**config.mk**
```make
export PLATFORM = asap7
export DESIGN_NAME = weight_read_sequencer_flat
export DESIGN_NICKNAME = d
export VERILOG_FILES = /design/src/rtl/weight_read_sequencer_if.sv /design/src/rtl/weight_read_sequencer.sv /design/src/flat_wrapper.sv
export SDC_FILE = /design/constraint.sdc
export NUM_CORES = 1
export LEC_CHECK = 0
export ABC_AREA = 1
export BUFFER_PORTS_ARGS = -buffer_cell BUFx4_ASAP7_75t_R
export CORE_MARGIN = 1
export CORE_UTILIZATION = 52
export CORNER = BC
export DETAILED_ROUTE_END_ITERATION = 10
export PLACE_DENSITY = 0.76
export SYNTH_ARGS = -nofsm -noshare
export SYNTH_HDL_FRONTEND = slang
export SYNTH_SLANG_ARGS = --single-unit
export TNS_END_PERCENT = 20
```
**constraint.sdc**
```tcl
# times in ps, capacitances in fF
create_clock -name clk -period 260 [get_ports clk]
set_input_delay 52 -clock clk [delete_from_list [all_inputs] [get_ports clk]]
set_output_delay 52 -clock clk [all_outputs]
set_load 0.5 [all_outputs]
```
**src/rtl/weight_read_sequencer_if.sv**
```systemverilog
// Bundles the command, weight-memory and MAC stream signals of the weight read sequencer.
// The master modport is the sequencer; the slave modport is its environment.
interface weight_read_sequencer_if #(
    parameter int addressWidth = 10,
    parameter int dataWidth    = 16
);
    logic                    start;
    logic [addressWidth:0]   base_addr;
    logic [addressWidth:0]   len;
    logic                    abort;
    logic                    busy;
    logic                    done;
    logic                    mem_ren;
    logic [addressWidth:0]   mem_raddr;
    logic [dataWidth-1:0]    mem_wout;
    logic [dataWidth-1:0]    w_data;
    logic                    w_valid;
    logic                    w_last;
    logic                    w_ready;

    modport master (
        input  start, base_addr, len, abort, mem_wout, w_ready,
        output busy, done, mem_ren, mem_raddr, w_data, w_valid, w_last
    );

    modport slave (
        output start, base_addr, len, abort, mem_wout, w_ready,
        input  busy, done, mem_ren, mem_raddr, w_data, w_valid, w_last
    );
endinterface

```
**src/rtl/weight_read_sequencer.sv**
```systemverilog
// Streams one neuron's weights from a 1-cycle-latency memory to the MAC over valid/ready,
// using a 2-entry skid buffer (plus the in-flight read) so backpressure never drops or repeats a word.
module weight_read_sequencer #(
    parameter int addressWidth = 10,
    parameter int dataWidth    = 16
) (
    input  logic                    clk,
    input  logic                    rst_n,
    weight_read_sequencer_if.master bus
);
    localparam int AW = addressWidth + 1;
    localparam logic [1:0]    S_IDLE = 2'd0;
    localparam logic [1:0]    S_RUN  = 2'd1;
    localparam logic [1:0]    S_DONE = 2'd2;
    localparam logic [AW-1:0] ONE    = {{(AW-1){1'b0}}, 1'b1};

    logic [1:0]           r_state;
    logic [AW-1:0]        r_base;
    logic [AW-1:0]        r_len;
    logic [AW-1:0]        r_issued;
    logic [AW-1:0]        r_popped;
    logic [AW-1:0]        r_raddr;
    logic                 r_inflight;
    logic [dataWidth-1:0] r_fifo [2];
    logic [1:0]           r_cnt;
    logic                 r_rd;
    logic                 r_wr;

    logic                 w_run;
    logic                 w_head_fifo;
    logic                 w_valid;
    logic                 w_pop;
    logic                 w_fifo_pop;
    logic                 w_push;
    logic [2:0]           w_occ;
    logic                 w_ren;
    logic [AW-1:0]        w_addr_next;
    logic                 w_is_last;

    assign w_run       = (r_state == S_RUN);
    assign w_head_fifo = (r_cnt != 2'd0);
    // With the buffer empty, the word returning from memory is presented directly to the MAC.
    assign w_valid     = w_head_fifo | r_inflight;
    assign w_pop       = w_valid & bus.w_ready;
    assign w_fifo_pop  = w_pop & w_head_fifo;
    assign w_push      = r_inflight & ~(w_pop & ~w_head_fifo);
    assign w_occ       = {1'b0, r_cnt} + {2'b00, r_inflight} - {2'b00, w_pop};
    assign w_ren       = w_run & ~bus.abort & (r_issued < r_len) & (w_occ < 3'd2);
    assign w_addr_next = r_base + r_issued;
    assign w_is_last   = (r_popped == (r_len - ONE));

    assign bus.w_valid   = w_valid;
    assign bus.w_data    = w_head_fifo ? r_fifo[r_rd] : (r_inflight ? bus.mem_wout : '0);
    assign bus.w_last    = w_valid & w_is_last;
    assign bus.mem_ren   = w_ren;
    assign bus.mem_raddr = w_ren ? w_addr_next : r_raddr;
    assign bus.busy      = w_run;
    assign bus.done      = (r_state == S_DONE);

    always_ff @(posedge clk or negedge rst_n) begin
        if (!rst_n) begin
            r_state    <= S_IDLE;
            r_base     <= '0;
            r_len      <= '0;
            r_issued   <= '0;
            r_popped   <= '0;
            r_raddr    <= '0;
            r_inflight <= 1'b0;
            r_fifo[0]  <= '0;
            r_fifo[1]  <= '0;
            r_cnt      <= 2'd0;
            r_rd       <= 1'b0;
            r_wr       <= 1'b0;
        end else begin
            case (r_state)
                S_IDLE: begin
                    if (bus.start && !bus.abort) begin
                        r_base     <= bus.base_addr;
                        r_len      <= bus.len;
                        r_issued   <= '0;
                        r_popped   <= '0;
                        r_inflight <= 1'b0;
                        r_cnt      <= 2'd0;
                        r_rd       <= 1'b0;
                        r_wr       <= 1'b0;
                        r_state    <= (bus.len != '0) ? S_RUN : S_DONE;
                    end
                end
                S_RUN: begin
                    if (bus.abort) begin
                        r_state    <= S_IDLE;
                        r_inflight <= 1'b0;
                        r_cnt      <= 2'd0;
                        r_rd       <= 1'b0;
                        r_wr       <= 1'b0;
                    end else begin
                        r_inflight <= w_ren;
                        if (w_ren) begin
                            r_issued <= r_issued + ONE;
                            r_raddr  <= w_addr_next;
                        end
                        if (w_push) begin
                            r_fifo[r_wr] <= bus.mem_wout;
                            r_wr         <= ~r_wr;
                        end
                        if (w_fifo_pop)
                            r_rd <= ~r_rd;
                        r_cnt <= r_cnt + {1'b0, w_push} - {1'b0, w_fifo_pop};
                        if (w_pop) begin
                            r_popped <= r_popped + ONE;
                            if (w_is_last)
                                r_state <= S_DONE;
                        end
                    end
                end
                S_DONE:  r_state <= S_IDLE;
                default: r_state <= S_IDLE;
            endcase
        end
    end
endmodule

```
**src/flat_wrapper.sv**
```systemverilog
// flat-port wrapper written by rule: the top's interface ports become plain ports
module weight_read_sequencer_flat 
#(
    parameter int addressWidth = 10,
    parameter int dataWidth    = 16
)
  (clk, rst_n, bus_start, bus_base_addr, bus_len, bus_abort, bus_mem_wout, bus_w_ready, bus_busy, bus_done, bus_mem_ren, bus_mem_raddr, bus_w_data, bus_w_valid, bus_w_last);
  weight_read_sequencer_if #(.addressWidth(addressWidth), .dataWidth(dataWidth)) bus_i ();
  input  logic clk;
  input  logic rst_n;
  input wire logic [$bits(bus_i.start)-1:0] bus_start;
  input wire logic [$bits(bus_i.base_addr)-1:0] bus_base_addr;
  input wire logic [$bits(bus_i.len)-1:0] bus_len;
  input wire logic [$bits(bus_i.abort)-1:0] bus_abort;
  input wire logic [$bits(bus_i.mem_wout)-1:0] bus_mem_wout;
  input wire logic [$bits(bus_i.w_ready)-1:0] bus_w_ready;
  output wire logic [$bits(bus_i.busy)-1:0] bus_busy;
  output wire logic [$bits(bus_i.done)-1:0] bus_done;
  output wire logic [$bits(bus_i.mem_ren)-1:0] bus_mem_ren;
  output wire logic [$bits(bus_i.mem_raddr)-1:0] bus_mem_raddr;
  output wire logic [$bits(bus_i.w_data)-1:0] bus_w_data;
  output wire logic [$bits(bus_i.w_valid)-1:0] bus_w_valid;
  output wire logic [$bits(bus_i.w_last)-1:0] bus_w_last;
  assign bus_i.start = bus_start;
  assign bus_i.base_addr = bus_base_addr;
  assign bus_i.len = bus_len;
  assign bus_i.abort = bus_abort;
  assign bus_i.mem_wout = bus_mem_wout;
  assign bus_i.w_ready = bus_w_ready;
  assign bus_busy = bus_i.busy;
  assign bus_done = bus_i.done;
  assign bus_mem_ren = bus_i.mem_ren;
  assign bus_mem_raddr = bus_i.mem_raddr;
  assign bus_w_data = bus_i.w_data;
  assign bus_w_valid = bus_i.w_valid;
  assign bus_w_last = bus_i.w_last;
  weight_read_sequencer #(.addressWidth(addressWidth), .dataWidth(dataWidth)) u_core (.clk(clk), .rst_n(rst_n), .bus(bus_i));
endmodule
```
==> results of run 1 <==
[per-stage QoR]
stage,cells,worst slack (ps),area [um2],util
after global routing,1028,-78.22,113.9,0.6479
after CTS,1026,-68.66,113.6,0.6464
after global placement,1009,-12.13,111.4,0.6338
after detailed placement,1009,-15.81,111.4,0.6338
after floorplan,784,-6.824,96.32,-
final,1028,-66.49,113.9,0.6479
[state kept, by name (all words and copies together) (netlist names)]
register	count
u_core.r_base	11
u_core.r_cnt	2
u_core.r_fifo	32
u_core.r_inflight	1
u_core.r_issued	11
u_core.r_len	11
u_core.r_popped	11
u_core.r_raddr	11
u_core.r_rd	1
u_core.r_state	2
u_core.r_wr	1
[cells by family after synthesis]
family                   Yosys count
AO/OA/AOI/OAI                    195
buffers and inverters            123
flip-flops                        94
other                              1
AND/OR/NAND/NOR                  237
adder cells (fa/ha/maj)            6
XOR/XNOR                          35
[critical path, cell delays in order (launching register included)]
cell,delay [ps]
DFFASRHQNx1,47
NOR2x1,15
FAx1,24
INVx1,14
FAx1,25
OAI21x1,13
NAND2x1,9
AND2x2,17
OAI21x1,8
XOR2x2,25
AO21x2,16
BUFx6f,11
[final cells by class]
type	instances	area share
Tie cell	94	0.03611
Timing Repair Buffer	163	0.1410
Inverter	90	0.03726
Clock buffer	11	0.01076
Sequential cell	94	0.3129
Tap cell	98	0.02510
Multi-Input combinational cell	473	0.4307
Clock inverter	5	0.006146
[layout by cell type, fill, tap and decap left out, types with 2 or more instances in the layout]
cell type,n
DFFASRHQNx1,94
TIEHIx1,94
AO21x1,92
BUFx3,80
BUFx4,78
INVx1,77
NAND2x1,65
NOR2x1,59
AND3x1,56
OA21x2,28
OAI21x1,28
XOR2x2,26
AND2x2,17
AOI21x1,15
BUFx6f,13
AO21x2,12
NOR2x2,10
INVx2,9
XNOR2x2,9
OAI22x1,8
NAND3x1,5
OR4x1,5
INVx4,4
NAND2x2,4
MAJx2,4
INVx5,3
AND3x2,3
AOI22x1,3
AO22x1,3
OR2x2,3
AND4x1,3
AO32x1,3
OR3x1,2
NOR3x1,2
FAx1,2
[path summary, 6_finish.rpt]
check,from,end,depth (start not counted),slack (ps)
max,u_core.r_base[0],bus_mem_raddr[9],11,-66
min,rst_n,u_core.r_fifo[22],1,8
max reg2reg,u_core.r_cnt[1],u_core.r_fifo[2],8,9
min reg2reg,u_core.r_raddr[10],u_core.r_raddr[10],2,48
max in group asynchronous,rst_n,u_core.r_raddr[10],2,163
min in group clk,bus_base_addr[6],u_core.r_base[6],2,18
[routing by layer]
layer  vias to the layer above  global-route usage  share of wire
M5                           0             0.02117          0.023
M6                           0                   0              0
M3                         352              0.2184           0.53
M2                        3766              0.2334           0.36
M4                          53             0.02156          0.090
M1                        2632                   -              -
M7                           -                   0              0
[power breakdown]
part	total [mW]	switching, mW	leakage (nW)	internal (mW)
registers	0.963	0.169	10.6	0.793
logic	2.36	1.12	53.5	1.25
clock network	0.329	0.200	1.34	0.129
[what timing repair did]
item	4_1_cts	5_1_grt
gates resized for setup	10	5
setup buffers	1	1
pin swaps	15	5
gates cloned	0	1
setup endpoints to repair	29	34
==> summary.md, run 1 <==
| Metric | Value |
|---|---|
| Hold Path Class | input port to asynchronous set/reset pin |
| Die H | roughly 15 um |
| Post-DRT Antenna Nets | 0 |
| Flip-flop and latch area | approximately 36 um2 |
| Cell variety after synth | 44 |
| Worst Path Arrival | roughly 270 ps |
| CTS tree | built |
| Ys async rst share | 1.000 |
| Adder-Cell Fraction of Synth Area | 0.01012 |
| Simple-Gate Fraction of Synth Area | 0.2440 |
| FP Rows | around 50 |
| Failing checks | setup timing |
| Syn_area_per_cell | around 0.13 um2 |
| XOR/XNOR share of the synthesized area | 0.06085 |
| Critical path startpoint category | flip-flop |
| Slew headroom | 0.5066 |
| PwrDens | between 30000 and 40000 nW/um2 |
| Post-route setup TNS | -895.0 ps |
| DRC errors left | 0 |
| M2 Wirelength | between 600 and 700 um |
| Synth area leader | DFFASRHQNx1 |
| IO Pins | between 70 and 80 |
| Post-synthesis compound-gate area fraction | 0.2165 |
| Die W | ~15 um |
| Clock sinks | 94 |
| Seq cells post-synth | between 90 and 100 |
| Power Total | between 3 and 4 mW |
| Fin Clk Skew | 3.912 ps |
| Share of layout cells above drive strength 1 | 0.3344 |
| IR drop worst, VDD | roughly 9600 uV |
| Crit share post-route | 1.256 |
| Largest family of logic cells by synthesized area | simple AND/OR/NAND/NOR gates |
| Slew @ Worst Pin | between 150 and 200 ps |
| Top cells by area, synth | DFFASRHQNx1, AO21x1, NAND2x1, NOR2x1, AND3x1 |
| Ys Warns | 1 |
| Tmin final | approximately 330 ps |
| CTS max path bufs | 2 |
| Max Cap Viol | 0 |
| Most frequent cells after synthesis | DFFASRHQNx1, AO21x1, INVx1 |
| Worst skew pair latency | approximately 50 ps |
| Detailed-route via count | slightly below 7000 |
| Total Nets Final | a little under 1000 |
| Iter 0 DRT Violations | about 110 |
| Endpoints failing setup | 29 |
| Max-slew violations | 0 |
| Leak Pwr | between 60 and 70 nW |
| Multi-input logic area | ~49 um2 |
| Number of global-route vias before repair | between 6000 and 7000 |
| CP Class | flip-flop to output port |
| Clock slew at reported path FFs | approximately 22 ps |
| Port buffer count | 74 |
| RSZ-0062 raised after global routing | yes |
| Crit path required time | just over 200 ps |
| M3 Wirelength | 989 um |
| Synth Instances | about 690 |
| Hold Vio Cnt, Final | 0 |
| WL M4 | ~170 um |
| Largest net degree at the start of global routing | between 60 and 70 |
| Area grow syn2layout | 23.44% |
| Post-synthesis cell area | between 90 and 100 um2 |
| All-Layer GR Usage | 0.1018 |
| Outcome | finished with violations |
| WL/cell | approximately 1.8 um |
| H-tree levels | 3 |
| Overflow left after global routing | 0 |
| Hold_buf cts | 0 |
| Core box area | between 150 and 200 um2 |
| Type of element capturing the critical path | output port |
| Post-synth top area share | 0.3863 |
| Worst setup margin | -66.49 ps |
| Detailed Routing Iterations Pass 1 | 4 |
| Most frequent cell after synthesis | DFFASRHQNx1 |
| Final WL | 1882 um |
| Final hold slack | 8.137 ps |
| Clock root cell | BUFx4 |
| Routability Congestion | approximately 0.56 |
| Mean number of vias per cell | approximately 6.6 |
| Die area | ~230 um2 |
| Initial core utilization | 0.5249 |
| Top_reg_cell synth | DFFASRHQNx1 |
| Num CTS Buffers | 9 |
| First-pass GRT wire length | a little over 3000 um |
| FMAX | 3.063 GHz |
| Ant diodes | 0 |
| Post-synthesis sequential area ratio | 0.3863 |
| CP max FO | 3 |
| # fillers | a little under 1000 |
| Post-detail-place hpwl | between 1000 and 1500 um |
No activity file was read; power rests on OpenSTA's default activity.
==> run 2: changes to the inputs <==
ABC_AREA = not set   (was 1)
==> run 2 against run 1 <==
Critical path depth rose by 1. First-iteration DRC count rose by 27%. Utilization rose by 4.4 points. Synthesized cell count fell by 8.7%. Non-clock buffer count rose by 27. The flow still finishes with violations (setup timing). Clock power rose by 6.1%.
==> summary.md, run 2 <==
| Metric | Value |
|---|---|
| Outcome | finished with violations |
| Failing checks | setup timing |
| Switch Pwr | 1.231 mW (-17%) |
| Ant diodes | 0 (unchanged) |
| Routability Congestion | 0.5816 (+4.1%) |
| # fillers | 815 (-15%) |
| Number of global-route vias before repair | 6191 (-5.7%) |
| Hold Vio Cnt, Final | 0 (unchanged) |
| Detailed-route via count | 6632 (-2.5%) |
| Post-synthesis cell area | 88.41 um2 (-4.2%) |
| Worst Path Arrival | 322 ps (+48 ps) |
| Critical path startpoint category | flip-flop |
| Type of element capturing the critical path | output port |
| Area grow syn2layout | 28.69% |
| RR Startpoint | u_core.r_issued[0] |
| Initial core utilization | 0.5376 (+0.01270) |
| M3 Wirelength | 899 um (-9.1%) |
| Endpoints failing setup | 28 (-3.4%) |
| Seq pwr share | 0.289 (+0.026) |
| Dpl ws | -68.62 ps (-52.81 ps) |
| Tmin final | 374.5 ps (+47.99 ps) |
| PwrDens | 30240 nW/um2 (-5.8%) |
| CP max FO | 2 (-1) |
| Post-synthesis sequential area ratio | 0.4030 (+0.01675) |
| RSZ-0062 raised after global routing | yes |
| Die area | 226.2 um2 (-3.6%) |
| Overflow left after global routing | 0 (unchanged) |
| Max Cap Viol | 0 (unchanged) |
| Syn_area_per_cell | 0.1401 um2 (+5.0%) |
| Post-DRT Antenna Nets | 0 (unchanged) |
| FP Rows | 47 (-4.1%) |
| Placed Cells | 948 (-6.0%) |
| Post-DP Area | 108.9 um2 (-2.3%) |
| Power Internal | 2.209 mW (+1.9%) |
| R2R Setup Slk | -18 ps (-26 ps) |
| Post-route cell area | 113.8 um2 (about the same) |
| Non-filler cells, final | 979 (-4.8%) |
| Clk network pwr share | 0.101 (+0.011) |
| DRC errors left | 0 (unchanged) |
| Post-synth top area share | 0.4030 (+0.01675) |
| Largest net degree at the start of global routing | 55 (-11%) |
| IO Pins | 75 (unchanged) |
| Ys Warns | 1 (unchanged) |
| Most frequent cells in the layout | BUFx3, DFFASRHQNx1, TIEHIx1 |
| Clock root cell | BUFx4 |
| Share of layout cells above drive strength 1 | 0.4316 (+0.09723) |
| Most common cell after layout, fill and taps aside | BUFx3 |
| Crit-path cells | NOR2x1 -> FAx1 -> INVx1 -> FAx1 -> MAJx2 -> OA221x2 -> OR2x2 -> MAJx2 -> MAJx2 -> XNOR2x2 -> OA21x2 -> BUFx6f |
| Post-detail-place hpwl | 1355 um (-8.6%) |
| Synth Instances | 631 (-8.7%) |
| Register bank with the most flops | u_core.r_fifo |
| Worst setup margin | -114.5 ps (-47.99 ps) |
| Core box area | 164.5 um2 (-6.4%) |
| R2R depth | 10 (+2) |
| Leak Pwr | 68.76 nW (+5.0%) |
| Num CTS Buffers | 9 (unchanged) |
| Number of flip-flops under the largest register name | 32 (unchanged) |
| Die H | 15.04 um (-1.8%) |
| Final WL | 1782 um (-5.3%) |
| Switching Fraction | 0.3579 (-0.04867) |
| Cell variety after synth | 36 (-18%) |
| Seq cells post-synth | 94 (unchanged) |
| Post-layout util | 0.6918 (+0.04393) |
| FMAX | 2.670 GHz (-13%) |
| Die W | 15.04 um (-1.8%) |
| Cell at the slowest stage of the critical path | DFFASRHQNx1 |
| All-Layer GR Usage | 0.09679 (-0.005024) |
| Clock sinks | 94 (unchanged) |
| M2 Wirelength | 678 um (-0.15%) |
| Post-route setup TNS | -1355 ps (-459.6 ps) |
| Power Total | 3.441 mW (-5.9%) |
| Detailed Routing Iterations Pass 1 | 4 (unchanged) |
| Hold_buf cts | 0 (unchanged) |
| Slew headroom | 0.6029 (+0.09622) |
| Ys async rst share | 1.000 (unchanged) |
| Most frequent cell on the critical path | MAJx2 |
| Total Nets Final | 925 (-4.6%) |
| First-pass GRT wire length | 2901 um (-5.6%) |
| Clock slew at reported path FFs | 21 ps (about the same) |
| Most frequent cells after synthesis | DFFASRHQNx1, AO21x1, INVx1 |
| H-tree levels | 3 (unchanged) |
| Combinational fraction of design power | 0.610 (-0.037) |
| Mean number of vias per cell | 6.774 (+2.4%) |
| Synth area leader | DFFASRHQNx1 |
| IR drop worst, VDD | 8120 uV (-15%) |
| Iter 0 DRT Violations | 145 (+27%) |
| CTS max path bufs | 2 (unchanged) |
| Hold Path Class | input port to asynchronous set/reset pin |
| WL/cell | 1.820 um (-0.57%) |
| Most frequent cell after synthesis | DFFASRHQNx1 |
| Top_reg_cell synth | DFFASRHQNx1 |
| Top cells by area, synth | DFFASRHQNx1, AO21x1, XNOR2x2, OA21x2, AND3x1 |
| Crit share post-route | 1.440 (+0.1846) |
| Worst skew pair latency | 49 ps (about the same) |
| Fin Clk Skew | 3.402 ps (-0.5097 ps) |
| CTS tree | built |
| Crit path launch | u_core.r_issued[0] |
| R2R Path End | u_core.r_issued[6] |
| WL M4 | 151 um (-11%) |
| Max-slew violations | 0 (unchanged) |
| Port buffer count | 74 (unchanged) |
| CP Class | flip-flop to output port |
| Crit path required time | 208 ps (about the same) |
| Final hold slack | 11.50 ps (+3.359 ps) |
| Top sig layer | M5 |
| Max incr delay on CP | 47 ps (about the same) |
| Slew @ Worst Pin | 127.1 ps (-30.79 ps) |
## run 2: cell types whose count changed in the layout (fill, tap and decap cells not counted), moves of 18 or more
cell	change
XNOR2x2	+18
NOR2x1	-22
AO21x1	-21
INVx1	-23
OAI21x1	-22
NAND2x1	-22
## run 2: power by group through the flow
| stage | combinational, mW | sequential [mW] | clock [mW] |
|---|---|---|---|
| floorplan | 1.38 | 1.02 | 0 |
| global placement | 1.95 | 1.00 | 0 |
| detailed placement | 1.98 | 1.01 | 0 |
| CTS | 2.06 | 0.994 | 0.352 |
| global route | 2.18 | 1.01 | 0.370 |
| finish | 2.10 | 0.994 | 0.349 |
## run 2: area by class of cell
type / count / area [um2] / share of cell area
Multi-Input combinational cell: 432 / 47.75 / 0.4197
Inverter: 59 / 2.697 / 0.02371
Sequential cell: 94 / 35.63 / 0.3132
Tie cell: 94 / 4.112 / 0.03614
Tap cell: 94 / 2.741 / 0.02409
Clock buffer: 14 / 1.706 / 0.01499
Clock inverter: 2 / 0.1458 / 0.001281
Timing Repair Buffer: 190 / 19.00 / 0.1670
## run 2: critical path, delay by kind of cell, from the launching register on
| kind | cells | cell delay [ps] |
|---|---|---|
| fa+ha+maj | 5 | 106 |
| compound gates | 2 | 41 |
| xor+xnor | 1 | 19 |
| flops | 1 | 47 |
| buf+inv | 2 | 26 |
| simple gates | 2 | 33 |
## run 2: how the worst max path moves through the flow
stage / to / slack (ps) / cells past startpoint
final: bus_mem_raddr[9] / -114 / 12
after detailed placement: bus_mem_raddr[9] / -69 / 12
after global placement: bus_mem_raddr[9] / -62 / 12
after global routing: bus_mem_raddr[9] / -126 / 12
after floorplan: bus_mem_raddr[9] / -57 / 11
after CTS: bus_mem_raddr[9] / -120 / 12
## run 2: layer usage
layer  vias to the layer above  track usage
M7                           -            0
M1                        2528            -
M5                           0      0.02823
M6                           0            0
M4                          56      0.01879
M3                         362       0.1978
M2                        3686       0.2278
## run 2: cells by family after synthesis
| kind of cell | share of synthesized area |
|---|---|
| fa+ha+maj | 0.02688 |
| simple gates | 0.1999 |
| compound gates | 0.2322 |
| xor+xnor | 0.06893 |
| other cells | 0.0004947 |
| flops | 0.4030 |
| buf+inv | 0.06860 |
## run 2: timing repair
action,CTS,global route
gates cloned,2,0
setup endpoints to repair,46,49
gates resized for setup,33,10
pin swaps,30,20
setup buffers,10,4
==> run 3: changes to the inputs <==
PLACE_DENSITY = 0.75   (was 0.76)
==> run 3 against run 2 <==
The flow still finishes with violations (setup timing). Register-to-register slack got worse by 26 ps. Combinational power about the same. Cell count grew 0.41%. Non-clock buffer count up 5. Critical path type unchanged.
==> summary.md, run 3 (synthesis results as in run 2) <==
| Metric | Value |
|---|---|
| Post-detail-place hpwl | 1399 um (+3.2%) |
| DRC errors left | 0 (unchanged) |
| Total Nets Final | 930 (+0.54%) |
| R2R depth | 12 (+2) |
| Max-slew violations | 0 (unchanged) |
| Detailed-route via count | 6801 (+2.5%) |
| Placed Cells | 950 (+0.21%) |
| Max incr delay on CP | 48 ps (about the same) |
| R2R Setup Slk | -44 ps (-26 ps) |
| Critical path startpoint category | flip-flop |
| CP Class | flip-flop to output port |
| IR drop worst, VDD | 7261 uV (-11%) |
| Failing checks | setup timing |
| FMAX | 2.666 GHz (-0.17%) |
| Hold Path Class | input port to asynchronous set/reset pin |
| Final hold slack | 6.092 ps (-5.404 ps) |
| R2R Path End | u_core.r_issued[1] |
| Most common cell after layout, fill and taps aside | BUFx3 |
| Non-filler cells, final | 983 (+0.41%) |
| Cell at the slowest stage of the critical path | DFFASRHQNx1 |
| Slew @ Worst Pin | 104.4 ps (-22.65 ps) |
| Mean number of vias per cell | 6.919 (+2.1%) |
| Routability Congestion | 0.5588 (-3.9%) |
| Post-layout util | 0.6953 (+0.003457) |
| Critical path buffers and inverters | 2 (unchanged) |
| Detailed Routing Iterations Pass 1 | 3 (-1) |
| Tmin final | 375.1 ps (+0.6290 ps) |
| Crit-path cells | NOR2x1 -> FAx1 -> INVx1 -> FAx1 -> MAJx2 -> OA221x2 -> OR2x2 -> MAJx2 -> MAJx2 -> XNOR2x2 -> OA21x2 -> BUFx6f |
| CP top delay family | adder cells |
| Clock sinks | 94 (unchanged) |
| Die H | 15.04 um (unchanged) |
| Num CTS Buffers | 9 (unchanged) |
| Outcome | finished with violations |
| Max Cap Viol | 0 (unchanged) |
| First-pass GRT wire length | 3090 um (+6.5%) |
| H-tree levels | 3 (unchanged) |
| CP Depth | 12 (unchanged) |
| CTS max path bufs | 2 (unchanged) |
| Dpl ws | -65.64 ps (+2.976 ps) |
| M3 Wirelength | 1010 um (+12%) |
| CTS tree | built |
| Crit share post-route | 1.443 (+0.002419) |
| IO Pins | 75 (unchanged) |
| FP Rows | 47 (unchanged) |
| Type of element capturing the critical path | output port |
| Worst skew pair latency | 51 ps (+2 ps) |
| Number of flip-flops under the largest register name | 32 (unchanged) |
| Leak Pwr | 69.77 nW (+1.5%) |
| Post-route setup TNS | -1637 ps (-282.7 ps) |
| Initial core utilization | 0.5376 (unchanged) |
| PwrDens | 30130 nW/um2 (-0.36%) |
| Crit path required time | 208 ps (about the same) |
| Most frequent cells in the layout | BUFx3, DFFASRHQNx1, TIEHIx1 |
| Slew headroom | 0.6736 (+0.07079) |
| RR Startpoint | u_core.r_issued[0] |
| WL/cell | 1.943 um (+6.7%) |
| Share of layout cells above drive strength 1 | 0.4342 (+0.002557) |
| Clock slew at reported path FFs | 22 ps (about the same) |
| Clock root cell | BUFx4 |
| Power Total | 3.446 mW (+0.13%) |
| Core box area | 164.5 um2 (unchanged) |
| RSZ-0062 raised after global routing | yes |
| Area grow syn2layout | 29.34% |
| WL M4 | 162 um (+7.3%) |
| Post-route cell area | 114.4 um2 (+0.50%) |
| Die area | 226.2 um2 (unchanged) |
| All-Layer GR Usage | 0.1046 (+0.007776) |
| Register bank with the most flops | u_core.r_fifo |
| Worst Path Arrival | 323 ps (about the same) |
| Top sig layer | M5 |
| Post-DRT Antenna Nets | 0 (unchanged) |
| CP max FO | 2 (unchanged) |
| Die W | 15.04 um (unchanged) |
| Hold Vio Cnt, Final | 0 (unchanged) |
| Largest net degree at the start of global routing | 44 (-20%) |
| Port buffer count | 74 (unchanged) |
| Iter 0 DRT Violations | 173 (+19%) |
| Endpoints failing setup | 30 (+7.1%) |
| Overflow left after global routing | 0 (unchanged) |
| Ant diodes | 0 (unchanged) |
| Fin Clk Skew | 4.972 ps (+1.570 ps) |
| Number of global-route vias before repair | 6454 (+4.2%) |
| Hold_buf cts | 0 (unchanged) |
| M2 Wirelength | 688 um (+1.5%) |
| Most frequent cell on the critical path | MAJx2 |
| Worst setup margin | -115.1 ps (-0.6290 ps) |
| Post-DP Area | 109.2 um2 (+0.27%) |
| Final WL | 1910 um (+7.2%) |
## run 3: cell count changes in the layout (fill, tap and decap cells not counted), moves of 2 or more
cell and delta:
BUFx2 -2, BUFx3 +2, BUFx4 -4, BUFx4f +5, BUFx6f +3
## run 3: per-layer routing
metal,GRT usage,up-vias
M5,0.02859,0
M3,0.2245,412
M7,0,-
M4,0.02018,59
M1,-,2537
M2,0.2342,3793
M6,0,0
## run 3: power breakdown
| part | switching, mW | total [mW] | internal (mW) |
|---|---|---|---|
| clock network | 0.186 | 0.323 | 0.137 |
| logic | 0.883 | 2.13 | 1.24 |
| registers | 0.185 | 0.995 | 0.810 |
## run 3: how the worst max path moves through the flow
stage	to	start	slack [ps]
final	bus_mem_raddr[9]	u_core.r_issued[0]	-115
after global routing	bus_mem_raddr[9]	u_core.r_issued[0]	-129
after CTS	bus_mem_raddr[9]	u_core.r_base[0]	-120
after detailed placement	bus_mem_raddr[9]	u_core.r_base[0]	-66
after global placement	bus_mem_raddr[9]	u_core.r_issued[0]	-62
after floorplan	bus_mem_raddr[9]	u_core.r_issued[1]	-57
## run 3: repair_timing
action,4_1_cts,5_1_grt
setup buffers,15,5
resized for setup,34,18
pin swaps,30,34
cloned,1,0
setup endpoints to repair,45,53
## run 3: layout make-up
class,count,area (um2)
inverters,59,2.668
clock inverters,3,0.2187
flip-flops and latches,94,35.63
repair buffers,195,19.71
tie cells,94,4.112
clock buffers,12,1.400
well taps,94,2.741
fillers,857,50.11
multi-input cells,432,47.87
